Note: the PDK is modified. The flow below ran on IHP SG13G2 with a modified .lib file, in which the cells' delays, pin capacitances and power were randomly rescaled. The results are therefore not those of the original IHP SG13G2. The other PDK files (.lef, .gds, wire RC) are unchanged.

## config.mk

```make
export PLATFORM = ihp-sg13g2
export DESIGN_NAME = rs_encode_serial
export DESIGN_NICKNAME = d
export VERILOG_FILES = /design/src/rtl/rs_encode_serial.sv
export SDC_FILE = /design/constraint.sdc
export NUM_CORES = 1
export LEC_CHECK = 0
export ABC_AREA = 1
export BUFFER_PORTS_ARGS = -buffer_cell sg13g2_buf_1
export CAP_MARGIN = 20
export CORE_UTILIZATION = 25
export CTS_CLUSTER_DIAMETER = 150
export DETAILED_ROUTE_END_ITERATION = 12
export LIB_FILES = /design/modified/sg13g2_stdcell_typ_1p20V_25C.lib
export MAX_ROUTING_LAYER = Metal4
export PLACE_DENSITY = 0.44
export SKIP_LAST_GASP = 1
export SLEW_MARGIN = 20
export SYNTH_ARGS = -nofsm -noshare
export SYNTH_HDL_FRONTEND = slang
export SYNTH_SLANG_ARGS = --single-unit
```

## constraint.sdc

```tcl
create_clock -name clk -period 0.95 [get_ports clk]
set_clock_uncertainty 0.2 [all_clocks]
set_input_delay 0.0475 -clock clk [delete_from_list [all_inputs] [get_ports clk]]
set_output_delay 0.0475 -clock clk [all_outputs]
set_load 0.02 [all_outputs]
```

## src/rtl/rs_encode_serial.sv

```systemverilog
// -----------------------------------------------------------------------------
// rs_encode_serial
//   Systematic serial RS(18,16) encoder over GF(2^8). Message symbols pass
//   straight through with zero latency. Two parity symbols from the
//   generator g(x) = x^2 + 0x06*x + 0x08 (alpha = 0x02, field poly 0x11D)
//   are then appended, so that syndromes s1 and s2 of each codeword are zero.
//
// Handshake:
//   A beat moves on a port when its valid and ready are both high in the same
//   cycle. A source holds its valid and data until the beat moves.
//   in_ready mirrors out_ready while message symbols flow and is low for both
//   parity beats. Holding out_ready low freezes every register and output.
//
// Ports:
//   clk        rising-edge clock
//   rst_n      asynchronous active-low reset
//   in_valid   in_data holds a message symbol
//   in_ready   encoder accepts in_data this cycle
//   in_data    message symbol, highest-degree coefficient first
//   out_valid  out_data is valid
//   out_ready  downstream accepts out_data this cycle
//   out_data   codeword symbol
//   out_sop    first symbol of a codeword
//   out_eop    last symbol of a codeword (second parity symbol)
//   err_mask   (RS_ENC_ERR_INJECT_EN only) XORed onto every output symbol
//
// Configuration macro:
//   RS_ENC_ERR_INJECT_EN  adds err_mask. Corruption is applied only to
//                         out_data. The parity registers still use clean
//                         in_data.
// -----------------------------------------------------------------------------
module rs_encode_serial #(
  parameter int                    SYMBOL_WIDTH = 8,
  parameter int                    K            = 16,
  parameter logic [SYMBOL_WIDTH:0] PRIM_POLY    = 9'h11D
) (
  input  logic                    clk,
  input  logic                    rst_n,
  input  logic                    in_valid,
  output logic                    in_ready,
  input  logic [SYMBOL_WIDTH-1:0] in_data,
  output logic                    out_valid,
  input  logic                    out_ready,
  output logic [SYMBOL_WIDTH-1:0] out_data,
  output logic                    out_sop,
  output logic                    out_eop
`ifdef RS_ENC_ERR_INJECT_EN
  ,
  input  logic [SYMBOL_WIDTH-1:0] err_mask
`endif
);

  localparam int CW = (K > 1) ? $clog2(K) : 1;
  localparam logic [CW-1:0] CNT_LAST = CW'(K - 1);
  localparam logic [SYMBOL_WIDTH-1:0] G1 = SYMBOL_WIDTH'(8'h06);
  localparam logic [SYMBOL_WIDTH-1:0] G0 = SYMBOL_WIDTH'(8'h08);

  typedef enum logic {
    MSG = 1'b0,
    PAR = 1'b1
  } state_t;

  state_t                  state;
  logic [CW-1:0]           cnt;
  logic                    par_idx;   // 0: first parity beat, 1: second
  logic [SYMBOL_WIDTH-1:0] r1;
  logic [SYMBOL_WIDTH-1:0] r0;

  logic [SYMBOL_WIDTH-1:0] fb;
  logic [SYMBOL_WIDTH-1:0] fb_g1;
  logic [SYMBOL_WIDTH-1:0] fb_g0;
  logic [SYMBOL_WIDTH-1:0] nominal;
  logic                    accept;
  logic                    xfer;

  // Multiply by alpha (x) with reduction by the field polynomial.
  function automatic logic [SYMBOL_WIDTH-1:0] xtime(input logic [SYMBOL_WIDTH-1:0] a);
    logic [SYMBOL_WIDTH-1:0] r;
    r = {a[SYMBOL_WIDTH-2:0], 1'b0};
    if (a[SYMBOL_WIDTH-1]) r = r ^ PRIM_POLY[SYMBOL_WIDTH-1:0];
    return r;
  endfunction

  // Shift-and-add multiply. With a constant b this reduces to an XOR network
  // with no data-dependent timing.
  function automatic logic [SYMBOL_WIDTH-1:0] gmul(input logic [SYMBOL_WIDTH-1:0] a,
                                                   input logic [SYMBOL_WIDTH-1:0] b);
    logic [SYMBOL_WIDTH-1:0] p;
    logic [SYMBOL_WIDTH-1:0] x;
    p = '0;
    x = a;
    for (int i = 0; i < SYMBOL_WIDTH; i++) begin
      if (b[i]) p = p ^ x;
      x = xtime(x);
    end
    return p;
  endfunction

  assign fb     = in_data ^ r1;
  assign fb_g1  = gmul(fb, G1);
  assign fb_g0  = gmul(fb, G0);
  assign accept = in_valid && in_ready;
  assign xfer   = out_valid && out_ready;

  // Pass-through in MSG, register-driven in PAR. The parity shift register
  // moves r0 into r1 on each parity transfer, so r1 is always the symbol on
  // the wire.
  always_comb begin
    in_ready  = 1'b0;
    out_valid = 1'b0;
    nominal   = '0;
    out_sop   = 1'b0;
    out_eop   = 1'b0;
    case (state)
      MSG: begin
        in_ready  = out_ready;
        out_valid = in_valid;
        nominal   = in_data;
        // Qualified by in_valid so an idle bus shows no stray start marker.
        out_sop   = in_valid && (cnt == '0);
      end
      PAR: begin
        out_valid = 1'b1;
        nominal   = r1;
        out_eop   = par_idx;
      end
      default: ;
    endcase
  end

`ifdef RS_ENC_ERR_INJECT_EN
  assign out_data = nominal ^ err_mask;
`else
  assign out_data = nominal;
`endif

  always_ff @(posedge clk or negedge rst_n) begin
    if (!rst_n) begin
      state   <= MSG;
      cnt     <= '0;
      par_idx <= 1'b0;
      r1      <= '0;
      r0      <= '0;
    end else begin
      case (state)
        MSG: begin
          if (accept) begin
            r1 <= r0 ^ fb_g1;
            r0 <= fb_g0;
            if (cnt == CNT_LAST) begin
              cnt     <= '0;
              par_idx <= 1'b0;
              state   <= PAR;
            end else begin
              cnt <= cnt + 1'b1;
            end
          end
        end
        PAR: begin
          if (xfer) begin
            r1 <= r0;
            r0 <= '0;
            if (par_idx) begin
              par_idx <= 1'b0;
              state   <= MSG;
            end else begin
              par_idx <= 1'b1;
            end
          end
        end
        default: state <= MSG;
      endcase
    end
  end

endmodule

```

## ihp-sg13g2_excerpts/config.mk

```make
# Some lines of ihp-sg13g2/config.mk
# A value set with ?= is a default, which the design's own settings replace.
export DONT_USE_CELLS += \
sg13g2_lgcp_1 \
sg13g2_sighold \
sg13g2_slgcp_1 \
sg13g2_dfrbp_2
export CORE_MARGIN ?= 17.5
export PLACE_DENSITY ?= 0.65
export MIN_ROUTING_LAYER    ?= Metal2
export MAX_ROUTING_LAYER    ?= Metal5
```

## ihp-sg13g2_excerpts/tech.lef

```lef
# Some lines of ihp-sg13g2/lef/sg13g2_tech.lef
LAYER Metal2
  TYPE ROUTING ;
  DIRECTION VERTICAL ;
  PITCH 0.48 ;
  WIDTH 0.20 ;
END Metal2
LAYER Metal3
  TYPE ROUTING ;
  DIRECTION HORIZONTAL ;
  PITCH 0.42 ;
  WIDTH 0.20 ;
END Metal3
LAYER Metal4
  TYPE ROUTING ;
  DIRECTION VERTICAL ;
  PITCH 0.48 ;
  WIDTH 0.20 ;
END Metal4
LAYER Metal5
  TYPE ROUTING ;
  DIRECTION HORIZONTAL ;
  PITCH 0.42 ;
  WIDTH 0.20 ;
END Metal5
# Some lines of ihp-sg13g2/lef/sg13g2_stdcell.lef
SITE CoreSite
  CLASS CORE ;
  SIZE 0.48 BY 3.78 ;
END CoreSite
```

## ihp-sg13g2_excerpts/setRC.tcl

```tcl
# Some lines of ihp-sg13g2/setRC.tcl
# kohm/um and pF/um, for estimates until the routed wires are extracted.
set_layer_rc -layer Metal2 -resistance 2.53519E-03 -capacitance 1.69121E-04
set_layer_rc -layer Metal3 -resistance 1.54329E-03 -capacitance 1.82832E-04
set_layer_rc -layer Metal4 -resistance 6.31424E-04 -capacitance 1.66454E-04
set_layer_rc -layer Metal5 -resistance 6.84051E-04 -capacitance 8.57431E-05
set_wire_rc -signal -resistance 2.07259E-03 -capacitance 1.73072E-04
set_wire_rc -clock -resistance 2.48603E-03 -capacitance 1.44812E-04
```

## ihp-sg13g2_excerpts/modified/cells.lib

```liberty
/* Modified .lib (not the original IHP SG13G2 values) */
/* An excerpt, not the whole library; the values are the modified ones that the flow read. It holds,
   for a selection of cell families, the type with the most instances after synthesis of run 1. It
   also covers part of the worst setup path after synthesis of run 1. Delay tables are given for
   some arcs of that path, cut to the rows and columns near its slews and loads. Where several
   tables fit an arc's edges, the slowest sets its delay; tables that set no delay on this path are
   left out. Further tables are examples, with their first few index points only. Everything else is
   left out. */
/* /design/modified/sg13g2_stdcell_typ_1p20V_25C.lib (modified) */
library (sg13g2_stdcell_typ_1p20V_25C) {
  delay_model : table_lookup;
  capacitive_load_unit (1,pf);
  leakage_power_unit : "1pW";
  time_unit : "1ns";
  voltage_unit : "1V";
  nom_voltage : 1.2;
  power_lut_template (POWER_7x7ds1) {
    variable_1 : input_transition_time;
    variable_2 : total_output_net_capacitance;
  }
  lu_table_template (TIMING_DELAY_7x7ds1) {
    variable_1 : input_net_transition;
    variable_2 : total_output_net_capacitance;
  }
  power_lut_template (passive_POWER_7x1ds1) {
    variable_1 : input_transition_time;
  }
  cell (sg13g2_a21oi_1) {
    area : 9.072;
    cell_leakage_power : 312.522;
    pin (Y) {
      direction : "output";
      function : "!((A1*A2)+B1)";
      timing () {
        related_pin : "A1";
        timing_sense : negative_unate;
        timing_type : combinational;
        cell_fall (TIMING_DELAY_7x7ds1) {
          index_1 ("0.0966, 0.174");
          index_2 ("0.001, 0.0234");
          values ( \
            "0.0555924, 0.142792", \
            "0.0703617, 0.172721" \
          );
        }
      }
    }
    pin (A1) {
      direction : "input";
      capacitance : 0.00334545;
    }
    pin (A2) {
      direction : "input";
      capacitance : 0.00338493;
    }
    pin (B1) {
      direction : "input";
      capacitance : 0.0031949;
    }
  }
  cell (sg13g2_and2_1) {
    area : 9.072;
    cell_leakage_power : 375.675;
    pin (X) {
      direction : "output";
      function : "(A*B)";
      timing () {
        related_pin : "B";
        timing_sense : positive_unate;
        timing_type : combinational;
        cell_fall (TIMING_DELAY_7x7ds1) {
          index_1 ("0.0186, 0.0966, 0.174");
          index_2 ("0.001, 0.0234, 0.039");
          values ( \
            "0.0374813, 0.0719586, 0.093341", \
            "0.0593932, 0.0945604, 0.116031", \
            "0.0737258, 0.109715, 0.131259" \
          );
        }
      }
    }
    pin (A) {
      direction : "input";
      capacitance : 0.00300022;
    }
    pin (B) {
      direction : "input";
      capacitance : 0.00299262;
    }
  }
  cell (sg13g2_buf_1) {
    area : 7.2576;
    cell_leakage_power : 268.07;
    pin (X) {
      direction : "output";
      function : "A";
      timing () {
        related_pin : "A";
        timing_sense : positive_unate;
        timing_type : combinational;
        cell_rise (TIMING_DELAY_7x7ds1) {
          index_1 ("0.0186, 0.0966, 0.174");
          index_2 ("0.001, 0.0234");
          values ( \
            "0.0303175, 0.0703421", \
            "0.0506143, 0.0910291", \
            "0.0633107, 0.104175" \
          );
        }
      }
    }
    pin (A) {
      direction : "input";
      capacitance : 0.00224076;
    }
  }
  cell (sg13g2_dfrbpq_1) {
    area : 48.9888;
    cell_leakage_power : 1184.4;
    pin (Q) {
      direction : "output";
      function : "IQ";
      timing () {
        related_pin : "CLK";
        timing_sense : non_unate;
        timing_type : rising_edge;
        cell_fall (TIMING_DELAY_7x7ds1) {
          index_1 ("0.0186, 0.0966");
          index_2 ("0.001, 0.0234, 0.039");
          values ( \
            "0.129599, 0.175659, 0.204734", \
            "0.161191, 0.207357, 0.236547" \
          );
        }
      }
    }
    pin (CLK) {
      direction : "input";
      capacitance : 0.00301895;
      internal_power () {
        rise_power (passive_POWER_7x1ds1) {
          index_1 ("0.0186, 0.0966");
          values ( \
            "0.00883744, 0.0085284" \
          );
        }
      }
    }
    pin (D) {
      direction : "input";
      capacitance : 0.00154739;
    }
    pin (RESET_B) {
      direction : "input";
      capacitance : 0.00554446;
    }
    ff (IQ,IQN) {
      clear : "RESET_B'";
      clocked_on : "CLK";
      next_state : "D";
    }
  }
  cell (sg13g2_inv_1) {
    area : 5.4432;
    cell_leakage_power : 88.2045;
    pin (Y) {
      direction : "output";
      function : "!(A)";
      timing () {
        related_pin : "A";
        timing_sense : negative_unate;
        timing_type : combinational;
        cell_rise (TIMING_DELAY_7x7ds1) {
          index_1 ("0.0186, 0.0966, 0.174");
          index_2 ("0.001, 0.0234");
          values ( \
            "0.0176856, 0.0730113", \
            "0.0342567, 0.109546", \
            "0.042535, 0.138486" \
          );
        }
      }
    }
    pin (A) {
      direction : "input";
      capacitance : 0.00272408;
    }
  }
  cell (sg13g2_mux2_1) {
    area : 18.144;
    cell_leakage_power : 628.164;
    pin (X) {
      direction : "output";
      function : "(!S*A0)+(S*A1)";
      timing () {
        related_pin : "A0";
        timing_sense : positive_unate;
        timing_type : combinational;
        cell_rise (TIMING_DELAY_7x7ds1) {
          index_1 ("0.0186, 0.0966, 0.174");
          index_2 ("0.001, 0.0234, 0.039");
          values ( \
            "0.0536561, 0.101618, 0.131766", \
            "0.0777754, 0.125964, 0.156177", \
            "0.0941884, 0.142983, 0.173293" \
          );
        }
      }
    }
    pin (A0) {
      direction : "input";
      capacitance : 0.0030308;
    }
    pin (A1) {
      direction : "input";
      capacitance : 0.00314422;
    }
    pin (S) {
      direction : "input";
      capacitance : 0.00550484;
    }
  }
  cell (sg13g2_nand2_1) {
    area : 7.2576;
    cell_leakage_power : 145.43;
    pin (Y) {
      direction : "output";
      function : "!(A*B)";
      timing () {
        related_pin : "A";
        timing_sense : negative_unate;
        timing_type : combinational;
        cell_rise (TIMING_DELAY_7x7ds1) {
          index_1 ("0.0186, 0.0966");
          index_2 ("0.001, 0.0234, 0.039");
          values ( \
            "0.0236267, 0.0903347, 0.1353", \
            "0.0454538, 0.134694, 0.181263" \
          );
        }
      }
    }
    pin (A) {
      direction : "input";
      capacitance : 0.00297251;
    }
    pin (B) {
      direction : "input";
      capacitance : 0.00306746;
    }
  }
  cell (sg13g2_nor2_1) {
    area : 7.2576;
    cell_leakage_power : 207.309;
    pin (Y) {
      direction : "output";
      function : "!(A+B)";
      timing () {
        related_pin : "B";
        timing_sense : negative_unate;
        timing_type : combinational;
        cell_fall (TIMING_DELAY_7x7ds1) {
          index_1 ("0.0186, 0.0966");
          index_2 ("0.001, 0.0234");
          values ( \
            "0.0168928, 0.0567803", \
            "0.0332613, 0.0922314" \
          );
        }
      }
      internal_power () {
        related_pin : "B";
        rise_power (POWER_7x7ds1) {
          index_1 ("0.0186, 0.0966");
          index_2 ("0.001, 0.0234, 0.039");
          values ( \
            "0.00212556, 0.00252312, 0.00252551", \
            "0.00204618, 0.0022821, 0.0023159" \
          );
        }
      }
    }
    pin (A) {
      direction : "input";
      capacitance : 0.00240214;
    }
    pin (B) {
      direction : "input";
      capacitance : 0.00230606;
    }
  }
  cell (sg13g2_nor2b_2) {
    area : 12.7008;
    pin (Y) {
      direction : "output";
      function : "!(A+!B_N)";
      timing () {
        related_pin : "A";
        timing_sense : negative_unate;
        timing_type : combinational;
        cell_fall (TIMING_DELAY_7x7ds1) {
          index_1 ("0.0186, 0.0966");
          index_2 ("0.001, 0.0468, 0.078");
          values ( \
            "0.0154402, 0.0586832, 0.0864641", \
            "0.0302575, 0.0942572, 0.124298" \
          );
        }
      }
    }
    pin (A) {
      direction : "input";
      capacitance : 0.0044806;
    }
    pin (B_N) {
      direction : "input";
      capacitance : 0.00211757;
    }
  }
  cell (sg13g2_o21ai_1) {
    area : 9.072;
    cell_leakage_power : 364.723;
    pin (Y) {
      direction : "output";
      function : "!((A1+A2)*B1)";
      timing () {
        related_pin : "B1";
        timing_sense : negative_unate;
        timing_type : combinational;
        when : "(!A1 * A2)";
        cell_rise (TIMING_DELAY_7x7ds1) {
          index_1 ("0.0186, 0.0966, 0.174");
          index_2 ("0.001, 0.0234");
          values ( \
            "0.0191342, 0.07582", \
            "0.0364942, 0.107497", \
            "0.045634, 0.133918" \
          );
        }
      }
    }
    pin (A1) {
      direction : "input";
      capacitance : 0.00306811;
    }
    pin (A2) {
      direction : "input";
      capacitance : 0.00303995;
    }
    pin (B1) {
      direction : "input";
      capacitance : 0.00292076;
    }
  }
  cell (sg13g2_or2_1) {
    area : 9.072;
    cell_leakage_power : 305.621;
    pin (X) {
      direction : "output";
      function : "(A+B)";
      timing () {
        related_pin : "A";
        timing_sense : positive_unate;
        timing_type : combinational;
        cell_rise (TIMING_DELAY_7x7ds1) {
          index_1 ("0.0186, 0.0966");
          index_2 ("0.001, 0.0234, 0.039");
          values ( \
            "0.0411477, 0.0893089, 0.121015", \
            "0.0682772, 0.11682, 0.148565" \
          );
        }
      }
    }
    pin (A) {
      direction : "input";
      capacitance : 0.002765;
    }
    pin (B) {
      direction : "input";
      capacitance : 0.00257277;
    }
  }
  cell (sg13g2_xnor2_1) {
    area : 14.5152;
    cell_leakage_power : 364.214;
    pin (Y) {
      direction : "output";
      function : "!(A^B)";
      internal_power () {
        related_pin : "B";
        rise_power (POWER_7x7ds1) {
          index_1 ("0.0186, 0.0966, 0.174");
          index_2 ("0.001, 0.0234");
          values ( \
            "0.00620463, 0.00617885", \
            "0.00594163, 0.00606459", \
            "0.00594598, 0.00607547" \
          );
        }
      }
    }
    pin (A) {
      direction : "input";
      capacitance : 0.00646506;
    }
    pin (B) {
      direction : "input";
      capacitance : 0.00585156;
    }
  }
  cell (sg13g2_xor2_1) {
    area : 14.5152;
    pin (X) {
      direction : "output";
      function : "(A^B)";
      timing () {
        related_pin : "A";
        timing_sense : positive_unate;
        timing_type : combinational;
        when : "!B";
        cell_rise (TIMING_DELAY_7x7ds1) {
          index_1 ("0.0186, 0.0966");
          index_2 ("0.001, 0.0234");
          values ( \
            "0.05675, 0.162456", \
            "0.0858746, 0.191045" \
          );
        }
      }
    }
    pin (A) {
      direction : "input";
      capacitance : 0.00660706;
    }
    pin (B) {
      direction : "input";
      capacitance : 0.00590595;
    }
  }
}
```

The following results are with the modified .lib, not the original.
# The excerpt's cells in the synthesized netlist of run 1
[synth_cell_usage]
columns = ["cell", "n", "total_area_um2"]
rows = [
  ["nor2_1", 29, 210.5],
  ["dfrbpq_1", 22, 1077.8],
  ["nand2_1", 17, 123.4],
  ["o21ai_1", 16, 145.2],
  ["inv_1", 16, 87.1],
  ["xnor2_1", 13, 188.7],
  ["a21oi_1", 12, 108.9],
  ["xor2_1", 5, 72.6],
  ["mux2_1", 4, 72.6],
  ["and2_1", 4, 36.3],
  ["buf_1", 3, 21.8],
  ["nor2b_2", 2, 25.4],
  ["or2_1", 1, 9.1],
  ["types not in the excerpt (10)", 35, 400.9],
  ["total", 179, 2580.0],
]

# Slew, load and delay along the worst setup path after synthesis of run 1
# Ideal clock, no wire load.
[synth_launch]
path_kind = "register -> register"
launch_clock_arrival_ns = 0.0000
[synth_arcs]
columns = ["cell", "arc", "edge_in_out", "input_transition_ns", "fanout", "load_pF", "arc_delay_ns", "t_out_ns"]
rows = [
  ["dfrbpq_1", "CLK -> Q", "rise -> fall", 0.0000, 5, 0.0191, 0.1593, 0.1593],
  ["and2_1", "B -> X", "fall -> fall", 0.0558, 1, 0.0043, 0.0531, 0.2123],
  ["nor2_2", "B -> Y", "fall -> rise", 0.0158, 6, 0.0224, 0.0733, 0.2856],
  ["xor2_1", "A -> X", "rise -> rise", 0.0838, 5, 0.0144, 0.1442, 0.4298],
  ["a21oi_1", "A1 -> Y", "rise -> fall", 0.1170, 1, 0.0028, 0.0670, 0.4967],
  ["o21ai_1", "B1 -> Y", "fall -> rise", 0.0441, 2, 0.0054, 0.0368, 0.5335],
  ["nor2_1", "B -> Y", "rise -> fall", 0.0711, 1, 0.0046, 0.0363, 0.5698],
  ["nor3_2", "B -> Y", "fall -> rise", 0.0244, 1, 0.0046, 0.0636, 0.6334],
  ["nor2b_2", "A -> Y", "rise -> fall", 0.0512, 1, 0.0016, 0.0223, 0.6557],
]
[synth_path_end]
arrival_time_ns = 0.6557
t_required_ns = 0.6523
path_slack_ns = -0.0034

The following results are with the modified .lib, not the original.
==> reports/qor.txt, run 1 <==
GRT Residual Overflow: 0
unrepaired setup endpoints after global routing: true
Top delay family on crit path: simple AND/OR/NAND/NOR gates
slowest cell on the critical path: dfrbpq_2
max-fanout violation count: 0
initial antenna violation count: 0
Metal4 Routed Length: 21 um
register area share after synthesis: 0.418
Total Nets Final: 273
Worst Setup End Kind: flip-flop
first-pass GRT wire length: 8090 um
pin count of the biggest net entering global routing: 9
1st-pass router iterations: 4
Initial DRC Count: 38
io pins: 24
routed vias/inst: 5.04
CTS Sinks: 22
share of post-route cells with drive strength above 1: 0.234
Crit Path Class: flip-flop to flip-flop
die area: 18,700 um^2
Final Hold Vio Count: 0
Peak Freq: 1.03 GHz
Clk pin slew, worst setup/hold paths: 0.03 ns
DRC violations left: 0
reg2reg start: r1[6]
Yosys reg bits: 22
Routed Antenna Nets: 0
Metal3 wire len: 2310 um
syn avg cell area: 14.4 um^2
Synth Instances: 179
syn_nets: 191
failing checks: setup timing
Die Wd: 137 um
Leak: 670 nW
total negative slack: -0.0399 ns
final setup fails: 3
TritonCTS clock tree: built
H-tree levels: 2
Worst setup SP type: flip-flop
WP data required: 0.77 ns
Critical Path Source: r1[6]
number of max-slew violations in the final report: 0
Inserted Diodes: 0
WP buf/inv: 1
I/O Buffers: 23
DIE HEIGHT: 137 um
final hold slack: 0.0265 ns
Yosys Warn Count: 1
Synth cell types: 23
clk buf depth: 2
initial core utilization: 0.259
slowest cell delay on critical path: 0.16 ns
fin crit period: 0.968 ns
hold path start: cnt[2]
Detailed Route WL: 4910 um
# Taps: 0
Slew HR: 0.934
root buf cell: buf_4
synthesized area: 2580 um^2
all-layer global routing usage: 0.0541
VDD IR max: 0.0150 V
PnR worst setup slack: -0.0178 ns
wire per inst: 18.8 um
Hold Crit Class: flip-flop to flip-flop
Placed Cells: 237
routability cong.: 0.590
Worst Max-Slew Pin Slew: 0.165 ns
arrival time at the worst endpoint: 0.79 ns
Worst Path Max Fanout: 5
worst-path cell chain: xnor2_1, buf_2, nor2_2, nor3_1, nor3_1, nor2_2, nor2_1, nor2_1, nor3_2, nor2b_1
max-cap violations: 0
Top Layer Used: Metal4
status: finished with violations
vias post-DR: 1,316
detailed-routing wirelength on Metal2: 2570 um
PwrDens: 1410 nW/um^2
core box area: 9950 um^2
DPL Wire Length: 3940 um
vias in the first global route: 1,406
Final period util: 1.02
clock latency at the later pin of the worst-skew pair: 0.11 ns
worst slack, placed: -0.0588 ns
fin cells: 261
Fillers: 685
number of cell rows: 26
Core Util, Final: 0.342
area grow syn2layout: 31.9%
TritonCTS Buffers: 5
cells in the mapped netlist, drive strengths merged:
master | number | share of area
a21o | 1 | 0.0049
a21oi | 12 | 0.042
a22oi | 2 | 0.0084
and2 | 4 | 0.014
buf | 4 | 0.012
dfrbpq | 22 | 0.42
inv | 16 | 0.034
mux2 | 5 | 0.036
nand2 | 19 | 0.056
nand4 | 1 | 0.0042
nor2 | 38 | 0.12
nor2b | 3 | 0.013
nor3 | 17 | 0.077
o21ai | 16 | 0.056
or2 | 1 | 0.0035
xnor2 | 13 | 0.073
xor2 | 5 | 0.028
final cells by class:
class                           count  area (um^2)  share of cell area
Clock inverter                      2         10.9             0.00320
Inverter                           16         87.1              0.0256
Timing Repair Buffer               79          682               0.200
Sequential cell                    22         1090               0.319
Clock buffer                        5         72.6              0.0213
Multi-Input combinational cell    137         1470               0.431
final timing paths:
path                          end  slack (ns)  cells after the start
setup / recovery            r1[2]       -0.02                     10
hold / removal             cnt[2]        0.03                      2
setup reg to reg            r1[2]       -0.02                     10
hold reg to reg            cnt[2]        0.03                      2
max in group asynchronous   r1[1]        0.25                      3
min in group asynchronous  cnt[3]        0.17                      2
cell families (layout without fill, tap and decap cells):
group | after synthesis | in the layout | synth area share
and+or+nand+nor | 83 | 83 | 0.288
muxes | 5 | 5 | 0.0359
DFF | 22 | 22 | 0.418
AOI/OAI and AO/OA | 31 | 31 | 0.112
buffers and inverters | 20 | 102 | 0.0457
xor gates and xnor gates | 18 | 18 | 0.101
power breakdown:
part,internal (mW),switching (mW)
clock,0.241,0.224
sequential,1.51,0.205
combinational,1.29,1.32
total,3.04,1.75
worst register-to-register path: cells and delay by family (launching register included):
kind / cells / stage delay, ns
xor gates and xnor gates: 1 / 0.07
buffers and inverters: 1 / 0.06
and+or+nand+nor: 8 / 0.39
DFF: 1 / 0.16
layout by cell type (no fill, tap or decap), drive strengths merged:
cell         netlist  layout
nor2              38      38
o21ai             16      16
buf                4      79
nand4              1       1
mux2               5       5
and2               4       4
a21o               1       1
nor3              17      17
a21oi             12      12
dlygate4sd3        0       5
nand2             19      19
inv               16      18
nor2b              3       3
xor2               5       5
a22oi              2       2
dfrbpq            22      22
xnor2             13      13
or2                1       1
metal layers:
metal | vias to the layer above | GRT usage
Metal5 | - | -
Metal4 | 0 | 0
Metal3 | 4 | 0.0692
Metal1 | 759 | -
Metal2 | 553 | 0.0887
state kept, by name, summed over array words and instances, names as in the netlist:
name     cells
cnt          4
par_idx      1
r0           8
r1           8
state        1
metrics by stage:
step                      power [mW]  area, um^2
after floorplan                 3.13        2580
after global placement          4.00        3050
after detailed placement        3.99        3050
after CTS                       4.69        3310
after global routing            5.20        3400
final                           4.79        3400
what timing repair did:
| item | CTS | global route |
|---|---|---|
| pin swaps | 7 | 9 |
| setup buffers | 8 | 4 |
| setup endpoints to repair | 11 | 18 |
| resized for setup | 10 | 12 |
| hold buffers | 5 | 0 |
| endpoints found under the hold margin | 14 | 0 |
Power figures use the tool's default switching activity.
==> run 2, diff against run 1 <==
--- a/config.mk
+++ b/config.mk
@@ -8,12 +8,15 @@
 export ABC_AREA = 1
 export BUFFER_PORTS_ARGS = -buffer_cell sg13g2_buf_1
 export CAP_MARGIN = 20
+export CORE_ASPECT_RATIO = 1.4
 export CORE_UTILIZATION = 25
 export CTS_CLUSTER_DIAMETER = 150
 export DETAILED_ROUTE_END_ITERATION = 12
+export GPL_ROUTABILITY_DRIVEN = 0
 export LIB_FILES = /design/modified/sg13g2_stdcell_typ_1p20V_25C.lib
 export MAX_ROUTING_LAYER = Metal4
 export PLACE_DENSITY = 0.44
+export SETUP_SLACK_MARGIN = 0.02
 export SKIP_LAST_GASP = 1
 export SLEW_MARGIN = 20
 export SYNTH_ARGS = -nofsm -noshare
The following results are with the modified .lib, not the original.
==> run 2 against run 1 <==
Against the previous run: the flow still finishes with violations (setup timing); core utilization increased by 0.58 points; setup slack got worse by 0.028 ns; maximum frequency shrank 2.8%; clock-buffer cell count up 1; global-route usage increased by 0.33 points; cell area up 2.3%; sequential share of layout area is 0.71 points lower; die area up 0.54%; via count up 3.9%; worst hold slack better by 0.0046 ns; critical path depth up 1; critical path type unchanged; largest power group unchanged; highest routed layer unchanged.
==> reports/qor.txt, run 2 (synthesis gave the netlist of run 1 again) <==
number of max-slew violations in the final report: 0
initial antenna violation count: 0
CTS Sinks: 22
PnR worst setup slack: -0.0454 ns
status: finished with violations
combinational power share: 0.558
die area: 18,800 um^2
Slew HR: 0.939
Tot Pwr: 5.00 mW
clock latency at the later pin of the worst-skew pair: 0.12 ns
WP data required: 0.77 ns
I/O Buffers: 23
Clk pin slew, worst setup/hold paths: 0.03 ns
core box area: 10,000 um^2
Fillers: 693
Die Wd: 121 um
placed cell areas: 3030 um^2
Detailed Route WL: 5460 um
# Taps: 0
Core Util, Final: 0.348
Net Sw Frac: 0.371
PwrDens: 1440 nW/um^2
TritonCTS clock tree: built
DRC violations left: 0
max-cap violations: 0
H-tree levels: 2
share of post-route cells with drive strength above 1: 0.254
Crit Path Class: flip-flop to flip-flop
P_int: 3.14 mW
Worst Path Max Fanout: 4
sw power: 1.85 mW
DIE HEIGHT: 155 um
routed vias/inst: 5.10
Final period util: 1.05
Peak Freq: 1.00 GHz
footprint of the multi-input gates: 1490 um^2
total negative slack: -0.147 ns
Flop pwr share: 0.344
all-layer global routing usage: 0.0574
number of cell rows: 31
1st-pass router iterations: 4
first-pass GRT wire length: 8560 um
Total Nets Final: 279
Clk network pwr share: 0.098
vias post-DR: 1,367
Initial DRC Count: 54
Leak: 669 nW
Worst Setup End Kind: flip-flop
fin crit period: 0.995 ns
Hold Crit Class: flip-flop to flip-flop
GRT Residual Overflow: 0
VDD IR max: 0.0117 V
Inserted Diodes: 0
clk buf depth: 2
root buf cell: buf_4
commonest non-fill, non-tap cell in the layout: buf_1
Final Hold Vio Count: 0
Worst Max-Slew Pin Slew: 0.153 ns
DPL Wire Length: 4040 um
Largest regs: r0 x8, r1 x8, cnt x4
TritonCTS Buffers: 5
failing checks: setup timing
vias in the first global route: 1,472
area grow syn2layout: 35.0%
arrival time at the worst endpoint: 0.81 ns
worst slack, placed: -0.0644 ns
max-fanout violation count: 0
Final Cell Area: 3480 um^2
most frequent cells in the layout: buf_1, nor2_2, inv_1, dfrbpq_1, nor2_1
io pins: 24
pin count of the biggest net entering global routing: 9
wire per inst: 20.4 um
Seq. cell area: 1090 um^2
unrepaired setup endpoints after global routing: true
initial core utilization: 0.258
Routed Antenna Nets: 0
Worst setup SP type: flip-flop
final setup fails: 5
[run 2: layer usage]
metal	routed length, um	global-route usage	vias to the layer above
Metal3	2050	0.0609	18
Metal1	-	-	776
Metal5	0	-	-
Metal2	3330	0.110	573
Metal4	76	0	0
[run 2: area by class of cell]
type	count	share of cell area
multi-input cells	137	0.429
inverters	16	0.0250
clock inverters	2	0.00313
clock buffers	6	0.0229
flip-flops and latches	22	0.312
repair buffers	85	0.208
[run 2: critical path: stages (launching register included)]
cell and delay (ns):
dfrbpq_2 0.17, and2_1 0.05, nor2_2 0.06, buf_1 0.05, xor2_1 0.08, buf_2 0.06, buf_1 0.05, nor2_2 0.03
nor2_2 0.04, nor2_2 0.02, nor3_2 0.06, nor2b_2 0.03
[run 2: metrics by stage]
step                      hold WS [ns]  cells
after floorplan                -0.0710    179
after global placement          0.0260    236
after detailed placement        0.0275    236
after CTS                       0.0348    264
after global routing            0.0462    268
final                           0.0311    268
[run 2: power groups by stage]
| stage | sequential, mW | combinational (mW) | clock [mW] |
|---|---|---|---|
| after floorplan | 1.68 | 1.46 | 0 |
| after global placement | 1.72 | 2.31 | 0 |
| final | 1.72 | 2.79 | 0.489 |
| after CTS | 1.72 | 2.60 | 0.508 |
| after global routing | 1.75 | 3.11 | 0.557 |
| after detailed placement | 1.72 | 2.31 | 0 |
[run 2: repair_timing]
item,CTS,global route
pin swaps,15,17
setup endpoints to repair,7,24
resized for setup,12,20
setup buffers,16,9
endpoints found under the hold margin,16,1
hold buffers,5,1
[run 2: worst paths after layout]
check | endpoint | depth (start not counted) | from | slack (ns)
min in group asynchronous | r1[2] | 2 | rst_n | 0.17
setup / recovery | r1[4] | 11 | r1[7] | -0.05
setup reg to reg | r1[4] | 11 | r1[7] | -0.05
hold reg to reg | cnt[2] | 2 | cnt[2] | 0.03
max in group asynchronous | r0[0] | 3 | rst_n | 0.19
hold / removal | cnt[2] | 2 | cnt[2] | 0.03
